This design was run with a modified .lib file in place of the original IHP SG13G2 PDK's. Gate delays, capacitances and power were changed (see the excerpt below), so these are not the results of the original IHP SG13G2. The PDK's .lef, .gds and wire RC files are unchanged.

**config.mk**
```make
export PLATFORM = ihp-sg13g2
export DESIGN_NAME = regfile_wr_arbiter
export DESIGN_NICKNAME = d
export VERILOG_FILES = /design/src/rtl/regfile_wr_arbiter.sv
export SDC_FILE = /design/constraint.sdc
export NUM_CORES = 1
export LEC_CHECK = 0
export ABC_CLOCK_PERIOD_IN_PS = 1400
export BUFFER_PORTS_ARGS = -buffer_cell sg13g2_buf_2
export CORE_MARGIN = 25
export CORE_UTILIZATION = 43
export DETAILED_ROUTE_END_ITERATION = 16
export LIB_FILES = /design/modified/sg13g2_stdcell_typ_1p20V_25C.lib
export PLACE_DENSITY = 0.7
export SLEW_MARGIN = 30
export SYNTH_ARGS = -nofsm -noshare
export SYNTH_HDL_FRONTEND = slang
export SYNTH_SLANG_ARGS = --single-unit
export TNS_END_PERCENT = 30
```
**constraint.sdc**
```tcl
create_clock -name clk -period 1.4 [get_ports clk]
set_input_delay 0 -clock clk [delete_from_list [all_inputs] [get_ports clk]]
set_output_delay 0 -clock clk [all_outputs]
set_load 0.02 [all_outputs]
```
**src/rtl/regfile_wr_arbiter.sv**
```systemverilog
// Register-file write-port arbiter: WB vs. buffered long-latency results, with a
// busy scoreboard and WB starvation stall. Optional same-cycle LU bypass: RF_ARB_BYPASS_EN.
module regfile_wr_arbiter #(
    parameter int BUF_DEPTH  = 2,
    parameter int STARVE_MAX = 4
) (
    input  logic        clk,
    input  logic        rst_n,
    input  logic        wb_we,
    input  logic [4:0]  wb_addr,
    input  logic [31:0] wb_wd,
    output logic        wb_stall,
    input  logic        lu_valid,
    input  logic [4:0]  lu_addr,
    input  logic [31:0] lu_wd,
    output logic        lu_ready,
    input  logic        issue_valid,
    input  logic [4:0]  issue_addr,
    input  logic [4:0]  rs_addr,
    input  logic [4:0]  rt_addr,
    output logic        rs_busy,
    output logic        rt_busy,
    output logic        rf_we,
    output logic [4:0]  rf_addr,
    output logic [31:0] rf_wd
);
    localparam int AW = (BUF_DEPTH > 1) ? $clog2(BUF_DEPTH) : 1;
    localparam int CW = $clog2(BUF_DEPTH + 1);
    localparam int SW = $clog2(STARVE_MAX + 1);
    localparam logic [CW-1:0] FULL_CNT = CW'(BUF_DEPTH);
    localparam logic [SW-1:0] SMAX     = SW'(STARVE_MAX);

    typedef struct packed {
        logic [4:0]  addr;
        logic [31:0] wd;
    } entry_t;

    entry_t          mem [BUF_DEPTH];
    logic [AW-1:0]   wr_ptr, rd_ptr;
    logic [CW-1:0]   count;
    logic [SW-1:0]   starve_cnt;
    logic [31:0]     busy, busy_nx;
    logic            empty, full, head_sel, byp, push, pop;
    entry_t          head;

    assign empty    = (count == '0);
    assign full     = (count == FULL_CNT);
    assign lu_ready = !full;
    assign head     = mem[rd_ptr];

    // FIFO head wins when WB is idle or has starved the FIFO long enough.
    assign head_sel = !empty && ((starve_cnt == SMAX) || !wb_we);
    assign wb_stall = wb_we && head_sel;
    assign pop      = head_sel;

`ifdef RF_ARB_BYPASS_EN
    assign byp = empty && !wb_we && lu_valid;
`else
    assign byp = 1'b0;
`endif

    assign push = lu_valid && lu_ready && !byp;

    always_comb begin
        rf_addr = wb_addr;
        rf_wd   = wb_wd;
        if (head_sel) begin
            rf_addr = head.addr;
            rf_wd   = head.wd;
        end else if (byp) begin
            rf_addr = lu_addr;
            rf_wd   = lu_wd;
        end
        // r0 writes are swallowed; a FIFO pop still happens.
        rf_we = (head_sel || wb_we || byp) && (rf_addr != 5'd0);
    end

    // Issue set is applied after the commit clear so a same-register race keeps busy.
    always_comb begin
        busy_nx = busy;
        if (pop || byp)
            busy_nx[rf_addr] = 1'b0;
        if (issue_valid)
            busy_nx[issue_addr] = 1'b1;
        busy_nx[0] = 1'b0;
    end

    assign rs_busy = busy[rs_addr];
    assign rt_busy = busy[rt_addr];

    always_ff @(posedge clk or negedge rst_n) begin
        if (!rst_n) begin
            wr_ptr     <= '0;
            rd_ptr     <= '0;
            count      <= '0;
            starve_cnt <= '0;
            busy       <= '0;
        end else begin
            busy <= busy_nx;
            if (push)
                wr_ptr <= wr_ptr + 1'b1;
            if (pop)
                rd_ptr <= rd_ptr + 1'b1;
            if (push && !pop)
                count <= count + 1'b1;
            else if (pop && !push)
                count <= count - 1'b1;
            if (pop || empty)
                starve_cnt <= '0;
            else if (wb_we && (starve_cnt != SMAX))
                starve_cnt <= starve_cnt + 1'b1;
        end
    end

    // Storage needs no reset; occupancy is tracked by count.
    always_ff @(posedge clk) begin
        if (push)
            mem[wr_ptr] <= '{addr: lu_addr, wd: lu_wd};
    end
endmodule

```
**ihp-sg13g2_excerpts/config.mk**
```make
# From ihp-sg13g2/config.mk (excerpt)
# A value set with ?= is a default, which the design's own settings replace.
export DONT_USE_CELLS += \
sg13g2_lgcp_1 \
sg13g2_sighold \
sg13g2_slgcp_1 \
sg13g2_dfrbp_2
export MIN_ROUTING_LAYER    ?= Metal2
export MAX_ROUTING_LAYER    ?= Metal5
```
**ihp-sg13g2_excerpts/tech.lef**
```lef
# From ihp-sg13g2/lef/sg13g2_tech.lef (excerpt)
LAYER Metal1
  TYPE ROUTING ;
  DIRECTION HORIZONTAL ;
  PITCH 0.42 ;
  WIDTH 0.16 ;
END Metal1
LAYER Metal2
  TYPE ROUTING ;
  DIRECTION VERTICAL ;
  PITCH 0.48 ;
  WIDTH 0.20 ;
END Metal2
LAYER Metal3
  TYPE ROUTING ;
  DIRECTION HORIZONTAL ;
  PITCH 0.42 ;
  WIDTH 0.20 ;
END Metal3
LAYER Metal4
  TYPE ROUTING ;
  DIRECTION VERTICAL ;
  PITCH 0.48 ;
  WIDTH 0.20 ;
END Metal4
LAYER Metal5
  TYPE ROUTING ;
  DIRECTION HORIZONTAL ;
  PITCH 0.42 ;
  WIDTH 0.20 ;
END Metal5
# From ihp-sg13g2/lef/sg13g2_stdcell.lef (excerpt)
SITE CoreSite
  CLASS CORE ;
  SIZE 0.48 BY 3.78 ;
END CoreSite
```
**ihp-sg13g2_excerpts/setRC.tcl**
```tcl
# From ihp-sg13g2/setRC.tcl (excerpt)
# kohm/um and pF/um, for estimates until the routed wires are extracted.
set_layer_rc -layer Metal2 -resistance 2.53519E-03 -capacitance 1.69121E-04
set_layer_rc -layer Metal3 -resistance 1.54329E-03 -capacitance 1.82832E-04
set_layer_rc -layer Metal4 -resistance 6.31424E-04 -capacitance 1.66454E-04
set_layer_rc -layer Metal5 -resistance 6.84051E-04 -capacitance 8.57431E-05
set_wire_rc -signal -resistance 2.07259E-03 -capacitance 1.73072E-04
set_wire_rc -clock -resistance 2.48603E-03 -capacitance 1.44812E-04
```
**ihp-sg13g2_excerpts/modified/cells.lib**
```liberty
/* modified .lib (not the original values) */
/* An excerpt, not the whole library; the values are the modified ones that the flow read. Cells:
   for some kinds of gate, the type with the most instances after synthesis (run 1). Some cells of
   the worst setup path after layout (run 1) are included. Delay tables are given for some arcs of
   that path, cut to the rows and columns near its slews and loads. Where several tables fit an
   arc's edges, the slowest sets its delay; tables that set no delay on this path are left out.
   Further tables are examples, with their first few index points only. Everything else is left out.
   */
/* /design/modified/sg13g2_stdcell_typ_1p20V_25C.lib (modified) */
library (sg13g2_stdcell_typ_1p20V_25C) {
  delay_model : table_lookup;
  capacitive_load_unit (1,pf);
  leakage_power_unit : "1pW";
  time_unit : "1ns";
  voltage_unit : "1V";
  nom_voltage : 1.2;
  power_lut_template (POWER_7x7ds1) {
    variable_1 : input_transition_time;
    variable_2 : total_output_net_capacitance;
  }
  lu_table_template (TIMING_DELAY_7x7ds1) {
    variable_1 : input_net_transition;
    variable_2 : total_output_net_capacitance;
  }
  power_lut_template (passive_POWER_7x1ds1) {
    variable_1 : input_transition_time;
  }
  cell (sg13g2_a21oi_1) {
    area : 9.072;
    cell_leakage_power : 60.6728;
    pin (Y) {
      direction : "output";
      function : "!((A1*A2)+B1)";
      internal_power () {
        related_pin : "B1";
        rise_power (POWER_7x7ds1) {
          index_1 ("0.0186, 0.0966");
          index_2 ("0.001, 0.0234");
          values ( \
            "0.00182997, 0.00219508", \
            "0.00178146, 0.00199201" \
          );
        }
      }
    }
    pin (A1) {
      direction : "input";
      capacitance : 0.00244128;
    }
    pin (A2) {
      direction : "input";
      capacitance : 0.00247009;
    }
    pin (B1) {
      direction : "input";
      capacitance : 0.00233141;
    }
  }
  cell (sg13g2_a221oi_1) {
    area : 14.5152;
    pin (Y) {
      direction : "output";
      function : "!((A1*A2)+(B1*B2)+C1)";
      timing () {
        related_pin : "B2";
        timing_sense : negative_unate;
        timing_type : combinational;
        when : "(A1 * !A2 * B1 * !C1)";
        cell_rise (TIMING_DELAY_7x7ds1) {
          index_1 ("0.0186, 0.0966, 0.174");
          index_2 ("0.001, 0.0234");
          values ( \
            "0.115923, 0.331452", \
            "0.147168, 0.364597", \
            "0.170088, 0.393488" \
          );
        }
      }
    }
    pin (A1) {
      direction : "input";
      capacitance : 0.00240291;
    }
    pin (A2) {
      direction : "input";
      capacitance : 0.002432;
    }
    pin (B1) {
      direction : "input";
      capacitance : 0.00236887;
    }
    pin (B2) {
      direction : "input";
      capacitance : 0.00244668;
    }
    pin (C1) {
      direction : "input";
      capacitance : 0.00231328;
    }
  }
  cell (sg13g2_and2_1) {
    area : 9.072;
    cell_leakage_power : 141.738;
    pin (X) {
      direction : "output";
      function : "(A*B)";
      timing () {
        related_pin : "A";
        timing_sense : positive_unate;
        timing_type : combinational;
        cell_rise (TIMING_DELAY_7x7ds1) {
          index_1 ("0.0186, 0.0966, 0.174");
          index_2 ("0.001, 0.0234");
          values ( \
            "0.114695, 0.233692", \
            "0.170383, 0.291064", \
            "0.206927, 0.329037" \
          );
        }
      }
    }
    pin (A) {
      direction : "input";
      capacitance : 0.0031782;
    }
    pin (B) {
      direction : "input";
      capacitance : 0.00317015;
    }
  }
  cell (sg13g2_buf_2) {
    area : 9.072;
    cell_leakage_power : 194.253;
    pin (X) {
      direction : "output";
      function : "A";
    }
    pin (A) {
      direction : "input";
      capacitance : 0.00309073;
    }
  }
  cell (sg13g2_buf_8) {
    area : 23.5872;
    pin (X) {
      direction : "output";
      function : "A";
      timing () {
        related_pin : "A";
        timing_sense : positive_unate;
        timing_type : combinational;
        cell_rise (TIMING_DELAY_7x7ds1) {
          index_1 ("0.0966, 0.174, 0.3294");
          index_2 ("0.001, 0.1872, 0.312");
          values ( \
            "0.135834, 0.243158, 0.306549", \
            "0.1715, 0.281671, 0.344926", \
            "0.223074, 0.339716, 0.402459" \
          );
        }
      }
    }
    pin (A) {
      direction : "input";
      capacitance : 0.0101076;
    }
  }
  cell (sg13g2_dfrbpq_1) {
    area : 48.9888;
    cell_leakage_power : 382.887;
    pin (Q) {
      direction : "output";
      function : "IQ";
    }
    pin (CLK) {
      direction : "input";
      capacitance : 0.00271429;
      internal_power () {
        rise_power (passive_POWER_7x1ds1) {
          index_1 ("0.0186, 0.0966");
          values ( \
            "0.00695948, 0.00671611" \
          );
        }
      }
    }
    pin (D) {
      direction : "input";
      capacitance : 0.00139123;
    }
    pin (RESET_B) {
      direction : "input";
      capacitance : 0.00498493;
    }
    ff (IQ,IQN) {
      clear : "RESET_B'";
      clocked_on : "CLK";
      next_state : "D";
    }
  }
  cell (sg13g2_dfrbpq_2) {
    area : 50.8032;
    pin (Q) {
      direction : "output";
      function : "IQ";
      timing () {
        related_pin : "CLK";
        timing_sense : non_unate;
        timing_type : rising_edge;
        cell_fall (TIMING_DELAY_7x7ds1) {
          index_1 ("0.0186, 0.0966");
          index_2 ("0.001, 0.0468, 0.078");
          values ( \
            "0.161792, 0.222294, 0.256301", \
            "0.198242, 0.258674, 0.292718" \
          );
        }
      }
    }
    pin (CLK) {
      direction : "input";
      capacitance : 0.00272348;
    }
    pin (D) {
      direction : "input";
      capacitance : 0.00139481;
    }
    pin (RESET_B) {
      direction : "input";
      capacitance : 0.00502811;
    }
    ff (IQ,IQN) {
      clear : "RESET_B'";
      clocked_on : "CLK";
      next_state : "D";
    }
  }
  cell (sg13g2_inv_1) {
    area : 5.4432;
    cell_leakage_power : 37.8019;
    pin (Y) {
      direction : "output";
      function : "!(A)";
      timing () {
        related_pin : "A";
        timing_sense : negative_unate;
        timing_type : combinational;
        cell_rise (TIMING_DELAY_7x7ds1) {
          index_1 ("0.0186, 0.0966");
          index_2 ("0.001, 0.0234");
          values ( \
            "0.0207703, 0.0857459", \
            "0.0402317, 0.128653" \
          );
        }
      }
    }
    pin (A) {
      direction : "input";
      capacitance : 0.00335492;
    }
  }
  cell (sg13g2_mux2_1) {
    area : 18.144;
    cell_leakage_power : 211.852;
    pin (X) {
      direction : "output";
      function : "(!S*A0)+(S*A1)";
      timing () {
        related_pin : "A0";
        timing_sense : positive_unate;
        timing_type : combinational;
        cell_rise (TIMING_DELAY_7x7ds1) {
          index_1 ("0.0186, 0.0966");
          index_2 ("0.001, 0.0234");
          values ( \
            "0.107312, 0.203237", \
            "0.155551, 0.251927" \
          );
        }
      }
      internal_power () {
        related_pin : "S";
        rise_power (POWER_7x7ds1) {
          index_1 ("0.0186, 0.0966, 0.174");
          index_2 ("0.001, 0.0234");
          values ( \
            "0.00626297, 0.00652559", \
            "0.00619995, 0.00644924", \
            "0.00617842, 0.00637886" \
          );
        }
      }
    }
    pin (A0) {
      direction : "input";
      capacitance : 0.00280836;
    }
    pin (A1) {
      direction : "input";
      capacitance : 0.00291346;
    }
    pin (S) {
      direction : "input";
      capacitance : 0.00510081;
    }
  }
  cell (sg13g2_nand2_1) {
    area : 7.2576;
    cell_leakage_power : 65.8089;
    pin (Y) {
      direction : "output";
      function : "!(A*B)";
    }
    pin (A) {
      direction : "input";
      capacitance : 0.00303023;
    }
    pin (B) {
      direction : "input";
      capacitance : 0.00312703;
    }
  }
  cell (sg13g2_nand2b_2) {
    area : 14.5152;
    pin (Y) {
      direction : "output";
      function : "!(!A_N*B)";
      timing () {
        related_pin : "A_N";
        timing_sense : positive_unate;
        timing_type : combinational;
        cell_fall (TIMING_DELAY_7x7ds1) {
          index_1 ("0.0186, 0.0966, 0.174");
          index_2 ("0.001, 0.0468, 0.078");
          values ( \
            "0.138952, 0.310584, 0.420707", \
            "0.201939, 0.373941, 0.484206", \
            "0.245089, 0.419209, 0.529513" \
          );
        }
      }
    }
    pin (A_N) {
      direction : "input";
      capacitance : 0.00230966;
    }
    pin (B) {
      direction : "input";
      capacitance : 0.00589644;
    }
  }
  cell (sg13g2_nor2_1) {
    area : 7.2576;
    cell_leakage_power : 56.388;
    pin (Y) {
      direction : "output";
      function : "!(A+B)";
    }
    pin (A) {
      direction : "input";
      capacitance : 0.00297987;
    }
    pin (B) {
      direction : "input";
      capacitance : 0.00286068;
    }
  }
  cell (sg13g2_nor2_2) {
    area : 10.8864;
    pin (Y) {
      direction : "output";
      function : "!(A+B)";
      timing () {
        related_pin : "B";
        timing_sense : negative_unate;
        timing_type : combinational;
        cell_fall (TIMING_DELAY_7x7ds1) {
          index_1 ("0.0186, 0.0966, 0.174");
          index_2 ("0.001, 0.0234");
          values ( \
            "0.0288454, 0.0695112", \
            "0.0564046, 0.127093", \
            "0.0709294, 0.164781" \
          );
        }
      }
    }
    pin (A) {
      direction : "input";
      capacitance : 0.00568725;
    }
    pin (B) {
      direction : "input";
      capacitance : 0.00549223;
    }
  }
  cell (sg13g2_o21ai_1) {
    area : 9.072;
    cell_leakage_power : 125.374;
    pin (Y) {
      direction : "output";
      function : "!((A1+A2)*B1)";
      timing () {
        related_pin : "A1";
        timing_sense : negative_unate;
        timing_type : combinational;
        cell_rise (TIMING_DELAY_7x7ds1) {
          index_1 ("0.0186, 0.0966, 0.174");
          index_2 ("0.001, 0.0234");
          values ( \
            "0.0721888, 0.241517", \
            "0.102976, 0.276515", \
            "0.122995, 0.306466" \
          );
        }
      }
    }
    pin (A1) {
      direction : "input";
      capacitance : 0.00374242;
    }
    pin (A2) {
      direction : "input";
      capacitance : 0.00370807;
    }
    pin (B1) {
      direction : "input";
      capacitance : 0.00356269;
    }
  }
  cell (sg13g2_or3_1) {
    area : 12.7008;
    cell_leakage_power : 85.3461;
    pin (X) {
      direction : "output";
      function : "(A+B+C)";
      timing () {
        related_pin : "A";
        timing_sense : positive_unate;
        timing_type : combinational;
        cell_rise (TIMING_DELAY_7x7ds1) {
          index_1 ("0.0186, 0.0966, 0.174");
          index_2 ("0.001, 0.0234");
          values ( \
            "0.0916701, 0.18772", \
            "0.149728, 0.246337", \
            "0.189199, 0.28736" \
          );
        }
      }
    }
    pin (A) {
      direction : "input";
      capacitance : 0.00259423;
    }
    pin (B) {
      direction : "input";
      capacitance : 0.00252763;
    }
    pin (C) {
      direction : "input";
      capacitance : 0.00240308;
    }
  }
  cell (sg13g2_tiehi) {
    area : 7.2576;
    cell_leakage_power : 67.9373;
    pin (L_HI) {
      direction : "output";
      function : "1";
    }
  }
  cell (sg13g2_xnor2_1) {
    area : 14.5152;
    cell_leakage_power : 132.442;
    pin (Y) {
      direction : "output";
      function : "!(A^B)";
      timing () {
        related_pin : "A";
        timing_sense : non_unate;
        timing_type : combinational;
        cell_rise (TIMING_DELAY_7x7ds1) {
          index_1 ("0.0186, 0.0966, 0.174");
          index_2 ("0.001, 0.0234");
          values ( \
            "0.0587478, 0.201328", \
            "0.0884928, 0.23607", \
            "0.106971, 0.266076" \
          );
        }
      }
    }
    pin (A) {
      direction : "input";
      capacitance : 0.00550935;
    }
    pin (B) {
      direction : "input";
      capacitance : 0.00498654;
    }
  }
}
```
The following results are with the modified .lib, not the original.
After elaboration in Yosys (flattened, before gate mapping)
Memories as Yosys holds them, arrays and structs flattened.
Cells that the tools add are included.
{"block": "totals", "n_memories": 1, "reg_bits": 38, "out_inout_bits": 42, "mem_bits_rw": 74, "rom_bits": 0, "latch_bits": 0, "elab_cells": 62}
{"name": "mem", "words": 2, "width": 37, "rd": 1, "rd_clocked_by_memory_dff": 0, "write_ports": 1, "line": "38", "rtl": "entry_t mem [BUF_DEPTH];"}
{"block": "classes", "mux": 18, "n_addsub": 5, "bitwise": 3, "div": 0, "multipliers": 0, "shifts": 0, "magnitude_cmp": 6, "n_eq_ne": 3, "n_reduce_logical": 21}
{"operator": "32-bit 2-to-1 mux", "count": 3}
{"operator": "32-bit bitwise AND", "count": 1}
{"operator": "32-bit NOT", "count": 1}
{"operator": "32-bit bitwise OR", "count": 1}
{"operator": "5-bit by 6-bit < comparator with 1-bit output (second input constant)", "count": 4}
{"operator": "1-bit binary-select mux with 5-bit select", "count": 2}
{"operator": "1-bit demux with 5-bit select", "count": 2}
{"operator": "5-bit by 1-bit greater-or-equal comparator with 1-bit output (second input constant)", "count": 2}
{"operator": "1-bit logical AND", "count": 9}
{"operator": "1-bit 2-to-1 mux", "count": 6}
{"operator": "3-bit 2-to-1 mux", "count": 2}
{"operator": "1-bit logical NOT", "count": 5}
{"operator": "5-bit 2-to-1 mux", "count": 1}
{"operator": "5-bit nonzero test", "count": 1}
{"operator": "2-bit 2-to-1 mux", "count": 2}
{"operator": "2-bit nonzero test", "count": 2}
{"operator": "3-bit by 1-bit adder with 3-bit output (second input constant)", "count": 1}
{"operator": "3-bit == test (second input constant)", "count": 1}
{"operator": "1-bit logical OR", "count": 3}
{"operator": "3-bit != test (second input constant)", "count": 1}
{"operator": "1-bit adder (second input constant)", "count": 2}
{"operator": "2-bit by 1-bit adder with 2-bit output (second input constant)", "count": 1}
{"operator": "2-bit == test (second input constant)", "count": 1}
{"operator": "2-bit logical NOT", "count": 1}
{"operator": "2-bit by 1-bit subtractor with 2-bit output (second input constant)", "count": 1}

Longest topological paths before layout
Gate-level depths: netlist (run 1).
{"block": "depth", "ltp_word": 13, "depth_mapped": 8, "mapped_depth_nobuf": 5}

Least setup slack after synthesis (run 1)
OpenSTA, ideal clock, no wires.
{"block": "synth_path", "kind": "reg-to-reg", "from": "register count[0]", "to": "memory mem[0][36] (netlist name)", "path_buffers": 2, "path_slack_ns": -0.025, "period_less_slack_ns": 1.425, "required_time_ns": 1.278, "arrival_time_ns": 1.302, "setup_ns": 0.122, "stages_incl_launch_ff": 8, "path_cell_list": "dfrbpq_1 > inv_1 > nand2_2 > nand2_1 > nor2_2 > buf_8 > buf_8 > mux2_1"}
{"block": "synth_via", "elab_chain_cells": 5}
{"element": "start: declaration", "line": "40", "rtl": "logic [CW-1:0] count;"}
{"element": "start signal: assignment", "line": "105", "rtl": "count <= count + 1'b1;"}
{"element": "start signal: assignment", "line": "107", "rtl": "count <= count - 1'b1;"}
{"element": "2-bit == test", "line": "47", "rtl": "assign full = (count == FULL_CNT);"}
{"element": "1-bit logical NOT", "line": "48", "rtl": "assign lu_ready = !full;"}
{"element": "via lu_ready", "line": "16", "rtl": "output logic lu_ready,"}
{"element": "1-bit logical AND", "line": "62", "rtl": "assign push = lu_valid && lu_ready && !byp;"}
{"element": "1-bit 2-to-1 mux", "line": "117", "rtl": "if (push)"}
{"element": "1-bit 2-to-1 mux (not written as such)", "line": "118", "rtl": "mem[wr_ptr] <= '{addr: lu_addr, wd: lu_wd};"}
{"element": "end: declaration", "line": "38"}
The timed path passes the listed nets, and every way through them passes these cells.

Worst setup path in the final report (run 1)
{"block": "layout_path", "from": "register starve_cnt[1]", "to": "output port rf_wd[13]"}
{"block": "layout_via", "elab_chain_cells": 4}
{"element": "start: declaration", "line": "41", "rtl": "logic [SW-1:0] starve_cnt;"}
{"element": "start signal: assignment", "line": "111", "rtl": "starve_cnt <= starve_cnt + 1'b1;"}
{"element": "3-bit == test", "line": "52", "rtl": "assign head_sel = !empty && ((starve_cnt == SMAX) || !wb_we);"}
{"element": "1-bit logical OR", "line": "52"}
{"element": "1-bit logical AND", "line": "52"}
{"element": "32-bit 2-to-1 mux", "line": "67", "rtl": "if (head_sel) begin"}
{"element": "end: declaration", "line": "25", "rtl": "output logic [31:0] rf_wd"}
No other way between the ends.

Cells and area after synthesis (run 1), for the excerpt's cell types
{"lib_cell": "dfrbpq_1", "count": 112, "area_um2": 5486.7}
{"lib_cell": "mux2_1", "count": 79, "area_um2": 1433.4}
{"lib_cell": "a21oi_1", "count": 75, "area_um2": 680.4}
{"lib_cell": "o21ai_1", "count": 74, "area_um2": 671.3}
{"lib_cell": "nor2_1", "count": 49, "area_um2": 355.6}
{"lib_cell": "and2_1", "count": 38, "area_um2": 344.7}
{"lib_cell": "nand2_1", "count": 16, "area_um2": 116.1}
{"lib_cell": "buf_2", "count": 12, "area_um2": 108.9}
{"lib_cell": "buf_8", "count": 8, "area_um2": 188.7}
{"lib_cell": "xnor2_1", "count": 7, "area_um2": 101.6}
{"lib_cell": "inv_1", "count": 7, "area_um2": 38.1}
{"lib_cell": "nand2b_2", "count": 2, "area_um2": 29.0}
{"lib_cell": "a221oi_1", "count": 1, "area_um2": 14.5}
{"lib_cell": "or3_1", "count": 1, "area_um2": 12.7}
{"lib_cell": "nor2_2", "count": 1, "area_um2": 10.9}
{"lib_cell": "tiehi", "count": 1, "area_um2": 7.3}
{"lib_cell": "other types (15)", "count": 87, "area_um2": 1262.7}
{"lib_cell": "total", "count": 570, "area_um2": 10862.7}

Worst setup path after layout (run 1), arc by arc
Extracted parasitics: loads include the wires, and delays are computed at the effective capacitance, not at the whole load.
{"block": "layout_path_start", "kind": "reg-to-output", "launch_clock_arrival_ns": 0.4878}
{"lib_cell": "dfrbpq_2", "pins": "CLK -> Q", "edge_in_out": "rise -> fall", "input_wire_delay_ns": 0.0000, "in_slew_ns": 0.0497, "load_pF": 0.0091, "arc_delay_ns": 0.1870}
{"lib_cell": "nand2b_2", "pins": "A_N -> Y", "edge_in_out": "fall -> fall", "input_wire_delay_ns": 0.0002, "in_slew_ns": 0.0270, "load_pF": 0.0068, "arc_delay_ns": 0.1677}
{"lib_cell": "a221oi_1", "pins": "B2 -> Y", "edge_in_out": "fall -> rise", "input_wire_delay_ns": 0.0000, "in_slew_ns": 0.0716, "load_pF": 0.0159, "arc_delay_ns": 0.2811}
{"lib_cell": "buf_2", "pins": "A -> X", "edge_in_out": "rise -> rise", "input_wire_delay_ns": 0.0001, "in_slew_ns": 0.2764, "load_pF": 0.0383, "arc_delay_ns": 0.2928}
{"lib_cell": "buf_16", "pins": "A -> X", "edge_in_out": "rise -> rise", "input_wire_delay_ns": 0.0010, "in_slew_ns": 0.1333, "load_pF": 0.1235, "arc_delay_ns": 0.1884}
{"lib_cell": "buf_16", "pins": "A -> X", "edge_in_out": "rise -> rise", "input_wire_delay_ns": 0.0010, "in_slew_ns": 0.0679, "load_pF": 0.0537, "arc_delay_ns": 0.1307}
{"lib_cell": "nor2_2", "pins": "B -> Y", "edge_in_out": "rise -> fall", "input_wire_delay_ns": 0.0012, "in_slew_ns": 0.0416, "load_pF": 0.0095, "arc_delay_ns": 0.0556}
{"lib_cell": "a21oi_2", "pins": "B1 -> Y", "edge_in_out": "fall -> rise", "input_wire_delay_ns": 0.0001, "in_slew_ns": 0.0406, "load_pF": 0.0180, "arc_delay_ns": 0.1072}
{"lib_cell": "buf_8", "pins": "A -> X", "edge_in_out": "rise -> rise", "input_wire_delay_ns": 0.0003, "in_slew_ns": 0.1082, "load_pF": 0.0240, "arc_delay_ns": 0.1544}
{"block": "layout_path_end", "arrival_time_ns": 2.0569, "required_time_ns": 1.4000, "path_slack_ns": -0.6569}

The following results are with the modified .lib, not the original.
==> flow_summary.toml, run 1 <==
[outcome]
status = "complete, but fails checks"
violations = "fanout limit, setup timing"

[power]
power.leakage_nw = 781
ir_drop_mv = 8.82
power_density_nw_per_um2 = 835

[yosys]
yosysSeqAreaShare_pct = 50.5
synth_top_area_cell = "dfrbpq_1"
muxShareOfSynthArea_pct = 18.1
synth_cells = 570
synth_area_leaders = "dfrbpq_1, mux2_1, a21oi_1, o21ai_1, mux4_1"
synth_compound_area_share_pct = 13.2
synth-simple-area-share_pct = 12.4
netlist_area_sq_um = 10900
yosys_warnings = 1
synth_area_per_cell_sq_um = 19.1
synth.most_common_cell = "dfrbpq_1"
synth_xor_area_share_pct = 0.935
synthFlopType = "dfrbpq_1"
yosysTopAreaCellShare_pct = 50.5
synth_comb_area_leader = "multiplexers"
yosysUniqueCellTypes = 31
synth_common_cells = "dfrbpq_1, mux2_1, a21oi_1"
synth_seq_cells = 112

[routing]
avgRoutedWirePerCell_um = 30.3
drt-initial-drc-count = 286
viasPerCell = 5.97
drcViolationCount = 0
firstDrtPassIters = 4
vias = 5292
ant_nets = 0
wirelength_um = 26800

[global_routing]
overflow = 0
grt_pass1_vias = 5510
grt_max_degree = 17
antenna_found_initial = 0
track_usage_pct = 7.55
grt_pass1_wl_um = 38700

[cts]
cts_tree = "built"
numCtsBuffers = 17
clock_sinks = 112
path_clk_slew_ns = 0.05
htree_levels = 4
clock_path_buffers = 2
insertion_delay_ns = 0.49
cts_root_buf = "buf_8"

[floorplanning]
fp.dieH_um = 209
die_x_um = 209
initial_utilization_pct = 44.2
rows = 41
taps = 0
fp.dieArea_sq_um = 43700
core_area_sq_um = 24500
ioPinCount = 136

[worst_hold_path]
min_path_type = "input port to register"
holdPathEnd = "busy[31]"
min_path_cells = 4
min_from = "issue_valid"

[timing]
fin_setup_tns_ns = -29.01
fin_crit_ns = 2.06
hold_viol = 0
finalWorstSetupSlack_ns = -0.657
relSlewSlack_pct = 86.2
skew_ns = 0.00565
grt_setup_unrepaired = "yes"
finalSetupViolations = 73
drv_fanout = 1
drv_slew = 0
fin_crit_sh_pct = 147
fmax_ghz = 0.486
worst_slew_pin_slew_ns = 0.347

[setup_path]
critPathLaunchType = "register"
end_kind = "output pin"
crit_type = "register to output pin"
r2r_setup_slack_ns = -0.27
worst_ep_required_time_ns = 1.40
r2r-end = "busy[5]"
cp_max_fo = 8
reg2reg_depth = 8
r2r-start = "starve_cnt[1]"
crit_arrival_ns = 2.06

[place]
dp_hpwl_um = 19800
numPortBuffers = 135
place_congestion = 0.572
pre_cts_ws_ns = -0.207
placed_cells = 821
placed_area_sq_um = 13000

[final_layout]
drive_above_1_share_pct = 32.7
final_nets = 982
n_fill_cell = 1094
area_delta_synth_final_pct = 44.2
design_area_sq_um = 15700
final_cells = 886
diodes = 0
multi_input_area_sq_um = 5220
seq_area_sq_um = 5490

[flow_run]
max_cap_viol_count = 0
-- flip-flops by register name, indices dropped and copies added (netlist names) --
register,count
wr_ptr,1
busy,31
mem,74
starve_cnt,3
count,2
rd_ptr,1
-- layout by cell type, fill, tap and decap left out --
master           n
buf_16          29
nand3b_1         4
nand2_2          3
dfrbpq_2         4
a221oi_1         1
nor2_2          35
inv_4            1
and3_1           1
tiehi           74
nor4_1           1
nand2b_1        13
and2_1          38
nor2_1          15
a21oi_1         39
a22oi_1          3
a21o_1           2
buf_1           35
buf_4            9
inv_2            1
nor4_2           3
buf_2          131
nor3_1           9
a21oi_2         37
inv_1            5
buf_8           33
nand3_1          5
mux2_2           1
nor3_2           1
o21ai_1         74
mux2_1          78
dlygate4sd3_1   43
or3_1            1
dfrbpq_1       108
nand2_1         15
or2_1            1
xnor2_1          7
nand2b_2         2
nor2b_1         10
mux4_1          14
-- report_power, final --
group | internal, W | switching [W] | total (W)
clock network | 0.00144 | 0.000919 | 0.00236
registers | 0.00410 | 0.000757 | 0.00485
logic | 0.00286 | 0.00300 | 0.00587
-- metal layers --
| metal | routed length [um] | share of wire [%] | global-route usage [%] |
|---|---|---|---|
| Metal4 | 901 | 3.4 | 0.0688 |
| Metal2 | 15000 | 56 | 19.7 |
| Metal3 | 10900 | 41 | 11.3 |
| Metal5 | 25 | 0.093 | 0 |
-- layout make-up --
| type | count | share of cell area (%) |
|---|---|---|
| Sequential cell | 112 | 35.1 |
| Inverter | 7 | 0.289 |
| Timing Repair Buffer | 263 | 23.1 |
| Tie cell | 74 | 3.43 |
| Multi-Input combinational cell | 413 | 33.3 |
| Clock buffer | 17 | 4.78 |
-- metrics by stage --
step,power (W),hold WS [ns],utilization [%]
2_1_floorplan,0.00757,0.0941,-
3_3_place_gp,0.00913,0.261,53.0
3_5_place_dp,0.00933,0.263,53.0
4_1_cts,0.0122,0.0843,60.5
5_1_grt,0.0138,0.109,63.8
6_report,0.0131,0.110,63.8
-- worst max-delay path by stage --
stage                        from          to  depth (start not counted)
global route        starve_cnt[1]    wb_stall                          6
detailed placement       count[1]  mem[1][21]                          5
floorplan           starve_cnt[1]       rf_we                          6
CTS                 starve_cnt[1]    wb_stall                          6
finish              starve_cnt[1]   rf_wd[13]                          8
global placement    starve_cnt[1]   rf_wd[28]                          8
-- cell families (layout without fill, tap and decap cells) --
logic type / Yosys count / in the layout
AOI/OAI and AO/OA: 156 / 156
and+or+nand+nor: 157 / 157
other: 1 / 74
xor gates and xnor gates: 7 / 7
buffers and inverters: 44 / 287
muxes: 93 / 93
DFF: 112 / 112
-- timing repair --
| action | in CTS | in global routing |
|---|---|---|
| pin swaps | 9 | 9 |
| resized for setup | 58 | 94 |
| hold buffers | 43 | 0 |
| endpoints found under the hold margin | 111 | 0 |
| setup endpoints to repair | 101 | 117 |
| setup buffers | 4 | 2 |
-- worst max-delay path: stages, from the launching register on --
cell and delay [ns]:
dfrbpq_2 0.19, nand2b_2 0.17, a221oi_1 0.28, buf_2 0.29, buf_16 0.19, buf_16 0.13
nor2_2 0.06, a21oi_2 0.11, buf_8 0.15
Power figures use the tool's default switching activity.
==> inputs of run 2 (changes only) <==
--- a/config.mk
+++ b/config.mk
@@ -5,12 +5,12 @@
 export SDC_FILE = /design/constraint.sdc
 export NUM_CORES = 1
 export LEC_CHECK = 0
-export ABC_CLOCK_PERIOD_IN_PS = 1400
 export BUFFER_PORTS_ARGS = -buffer_cell sg13g2_buf_2
 export CORE_MARGIN = 25
 export CORE_UTILIZATION = 43
 export DETAILED_ROUTE_END_ITERATION = 16
 export LIB_FILES = /design/modified/sg13g2_stdcell_typ_1p20V_25C.lib
+export MAX_ROUTING_LAYER = Metal4
 export PLACE_DENSITY = 0.7
 export SLEW_MARGIN = 30
 export SYNTH_ARGS = -nofsm -noshare
The following results are with the modified .lib, not the original.
==> flow_summary.toml, run 2 (synthesis results as in run 1) <==
[outcome]
status = "complete, but fails checks"
violations = "fanout limit, setup timing"

[timing]
fin_crit_sh_pct = 147
fin_setup_tns_ns = -28.43
fin_crit_ns = 2.05
hold_viol = 0
grt_setup_unrepaired = "yes"
drv_fanout = 1
worst_slew_pin_slew_ns = 0.352
finalSetupViolations = 73
drv_slew = 0
skew_ns = 0.00474
finalWorstSetupSlack_ns = -0.655
fmax_ghz = 0.487
relSlewSlack_pct = 86.0

[power]
pwr-share-clk_pct = 18.0
p_sw_share_pct = 35.7
ir_drop_mv = 8.79
pwr-share-comb_pct = 44.8
intPower_w = 0.00840
power.leakage_nw = 781
p_seq_share_pct = 37.1
power_density_nw_per_um2 = 834
p_total_w = 0.0131
p_switching_w = 0.00467

[floorplanning]
die_x_um = 209
initial_utilization_pct = 44.2
fp.dieArea_sq_um = 43700
taps = 0
ioPinCount = 136
core_area_sq_um = 24500
rows = 41
fp.dieH_um = 209

[global_routing]
grt.busiest_layer = "Metal2"
grt_pass1_wl_um = 38800
grt_max_degree = 17
overflow = 0
grt_use_metal2_pct = 19.7
grt.metal3_usage_pct = 11.3
metal4_usage_pct = 0.0688
antenna_found_initial = 0
grt_pass1_vias = 5540
track_usage_pct = 10.4

[place]
place_congestion = 0.714
dp_hpwl_um = 19800
placed_area_sq_um = 13000
pre_cts_ws_ns = -0.207
numPortBuffers = 135

[final_layout]
diodes = 0
final_common_cell = "buf_2"
area_delta_synth_final_pct = 44.2
n_fill_cell = 1094
drive_above_1_share_pct = 32.7
most-common-layout-cells = "buf_2, dfrbpq_1, mux2_1"
reg_top3 = "mem x74, busy x31, starve_cnt x3"
final_nets = 982
design_area_sq_um = 15700
top_register = "mem"
utilization_pct = 63.8
largest_reg_flops = 74

[routing]
viasPerCell = 5.97
avgRoutedWirePerCell_um = 30.3
firstDrtPassIters = 4
drt-initial-drc-count = 348
vias = 5287
ant_nets = 0
wirelength_um = 26900
drcViolationCount = 0

[setup_path]
r2r-start = "starve_cnt[1]"
crit_type = "register to output pin"
crit_arrival_ns = 2.05
crit_start = "starve_cnt[1]"
critPathLaunchType = "register"
end_kind = "output pin"
worst_ep_required_time_ns = 1.40
reg2reg_depth = 8
cp_max_fo = 8

[cts]
path_clk_slew_ns = 0.05
htree_levels = 4
clock_sinks = 112
numCtsBuffers = 17
cts_tree = "built"
insertion_delay_ns = 0.49
cts_root_buf = "buf_8"
clock_path_buffers = 2

[worst_hold_path]
min_path_cells = 4
min_from = "issue_valid"
min_path_type = "input port to register"

[flow_run]
max_cap_viol_count = 0
==> run 2: cell counts in the layout (fill, tap and decap cells not counted) <==
Identical to the previous run, type by type.
==> run 2: through the flow <==
step,hold WS [ns],instances
finish,0.104,886
global route,0.109,886
CTS,0.0843,885
detailed placement,0.263,821
global placement,0.261,821
floorplan,0.0941,643
==> run 2: power groups by stage <==
| stage | Sequential, W | Combinational [W] | Clock [W] |
|---|---|---|---|
| after global placement | 0.00480 | 0.00433 | 0 |
| after CTS | 0.00485 | 0.00490 | 0.00240 |
| after global routing | 0.00500 | 0.00632 | 0.00250 |
| after detailed placement | 0.00489 | 0.00445 | 0 |
| after floorplan | 0.00459 | 0.00298 | 0 |
| final | 0.00485 | 0.00586 | 0.00236 |
==> run 2: metal layers <==
layer   routed length (um)  up-vias
Metal5                   0        -
Metal4                 998        0
Metal3               10900      109
Metal2               14900     2506
Metal1                   -     2672
==> run 2: area by class of cell <==
class | instances | area, sq um | share of cell area, %
Sequential cell | 112 | 5490 | 35.1
Tie cell | 74 | 537 | 3.43
Inverter | 7 | 45.4 | 0.289
Multi-Input combinational cell | 413 | 5220 | 33.3
Clock buffer | 17 | 749 | 4.78
Timing Repair Buffer | 263 | 3620 | 23.1
==> run 2: final timing paths <==
| kind | slack [ns] | to |
|---|---|---|
| worst max-delay path | -0.65 | rf_wd[13] |
| worst min-delay path | 0.10 | busy[31] |
| worst max register to register | -0.27 | busy[5] |
| worst min register to register | 0.32 | wr_ptr |
| max in group asynchronous | 0.49 | busy[28] |
| min in group asynchronous | 0.39 | busy[9] |
==> run 2: critical path, cell delays in order, from the launching register on <==
cell	delay, ns
dfrbpq_2	0.19
nand2b_2	0.17
a221oi_1	0.28
buf_2	0.29
buf_16	0.19
buf_16	0.13
nor2_2	0.06
a21oi_2	0.11
buf_8	0.16
==> run 2: repair_timing <==
action	in CTS	in global routing
endpoints found under the hold margin	111	0
endpoints found under the setup margin	101	116
hold buffers	43	0
pin swaps	9	9
setup buffers	4	2
resized for setup	58	94
cloned	0	0
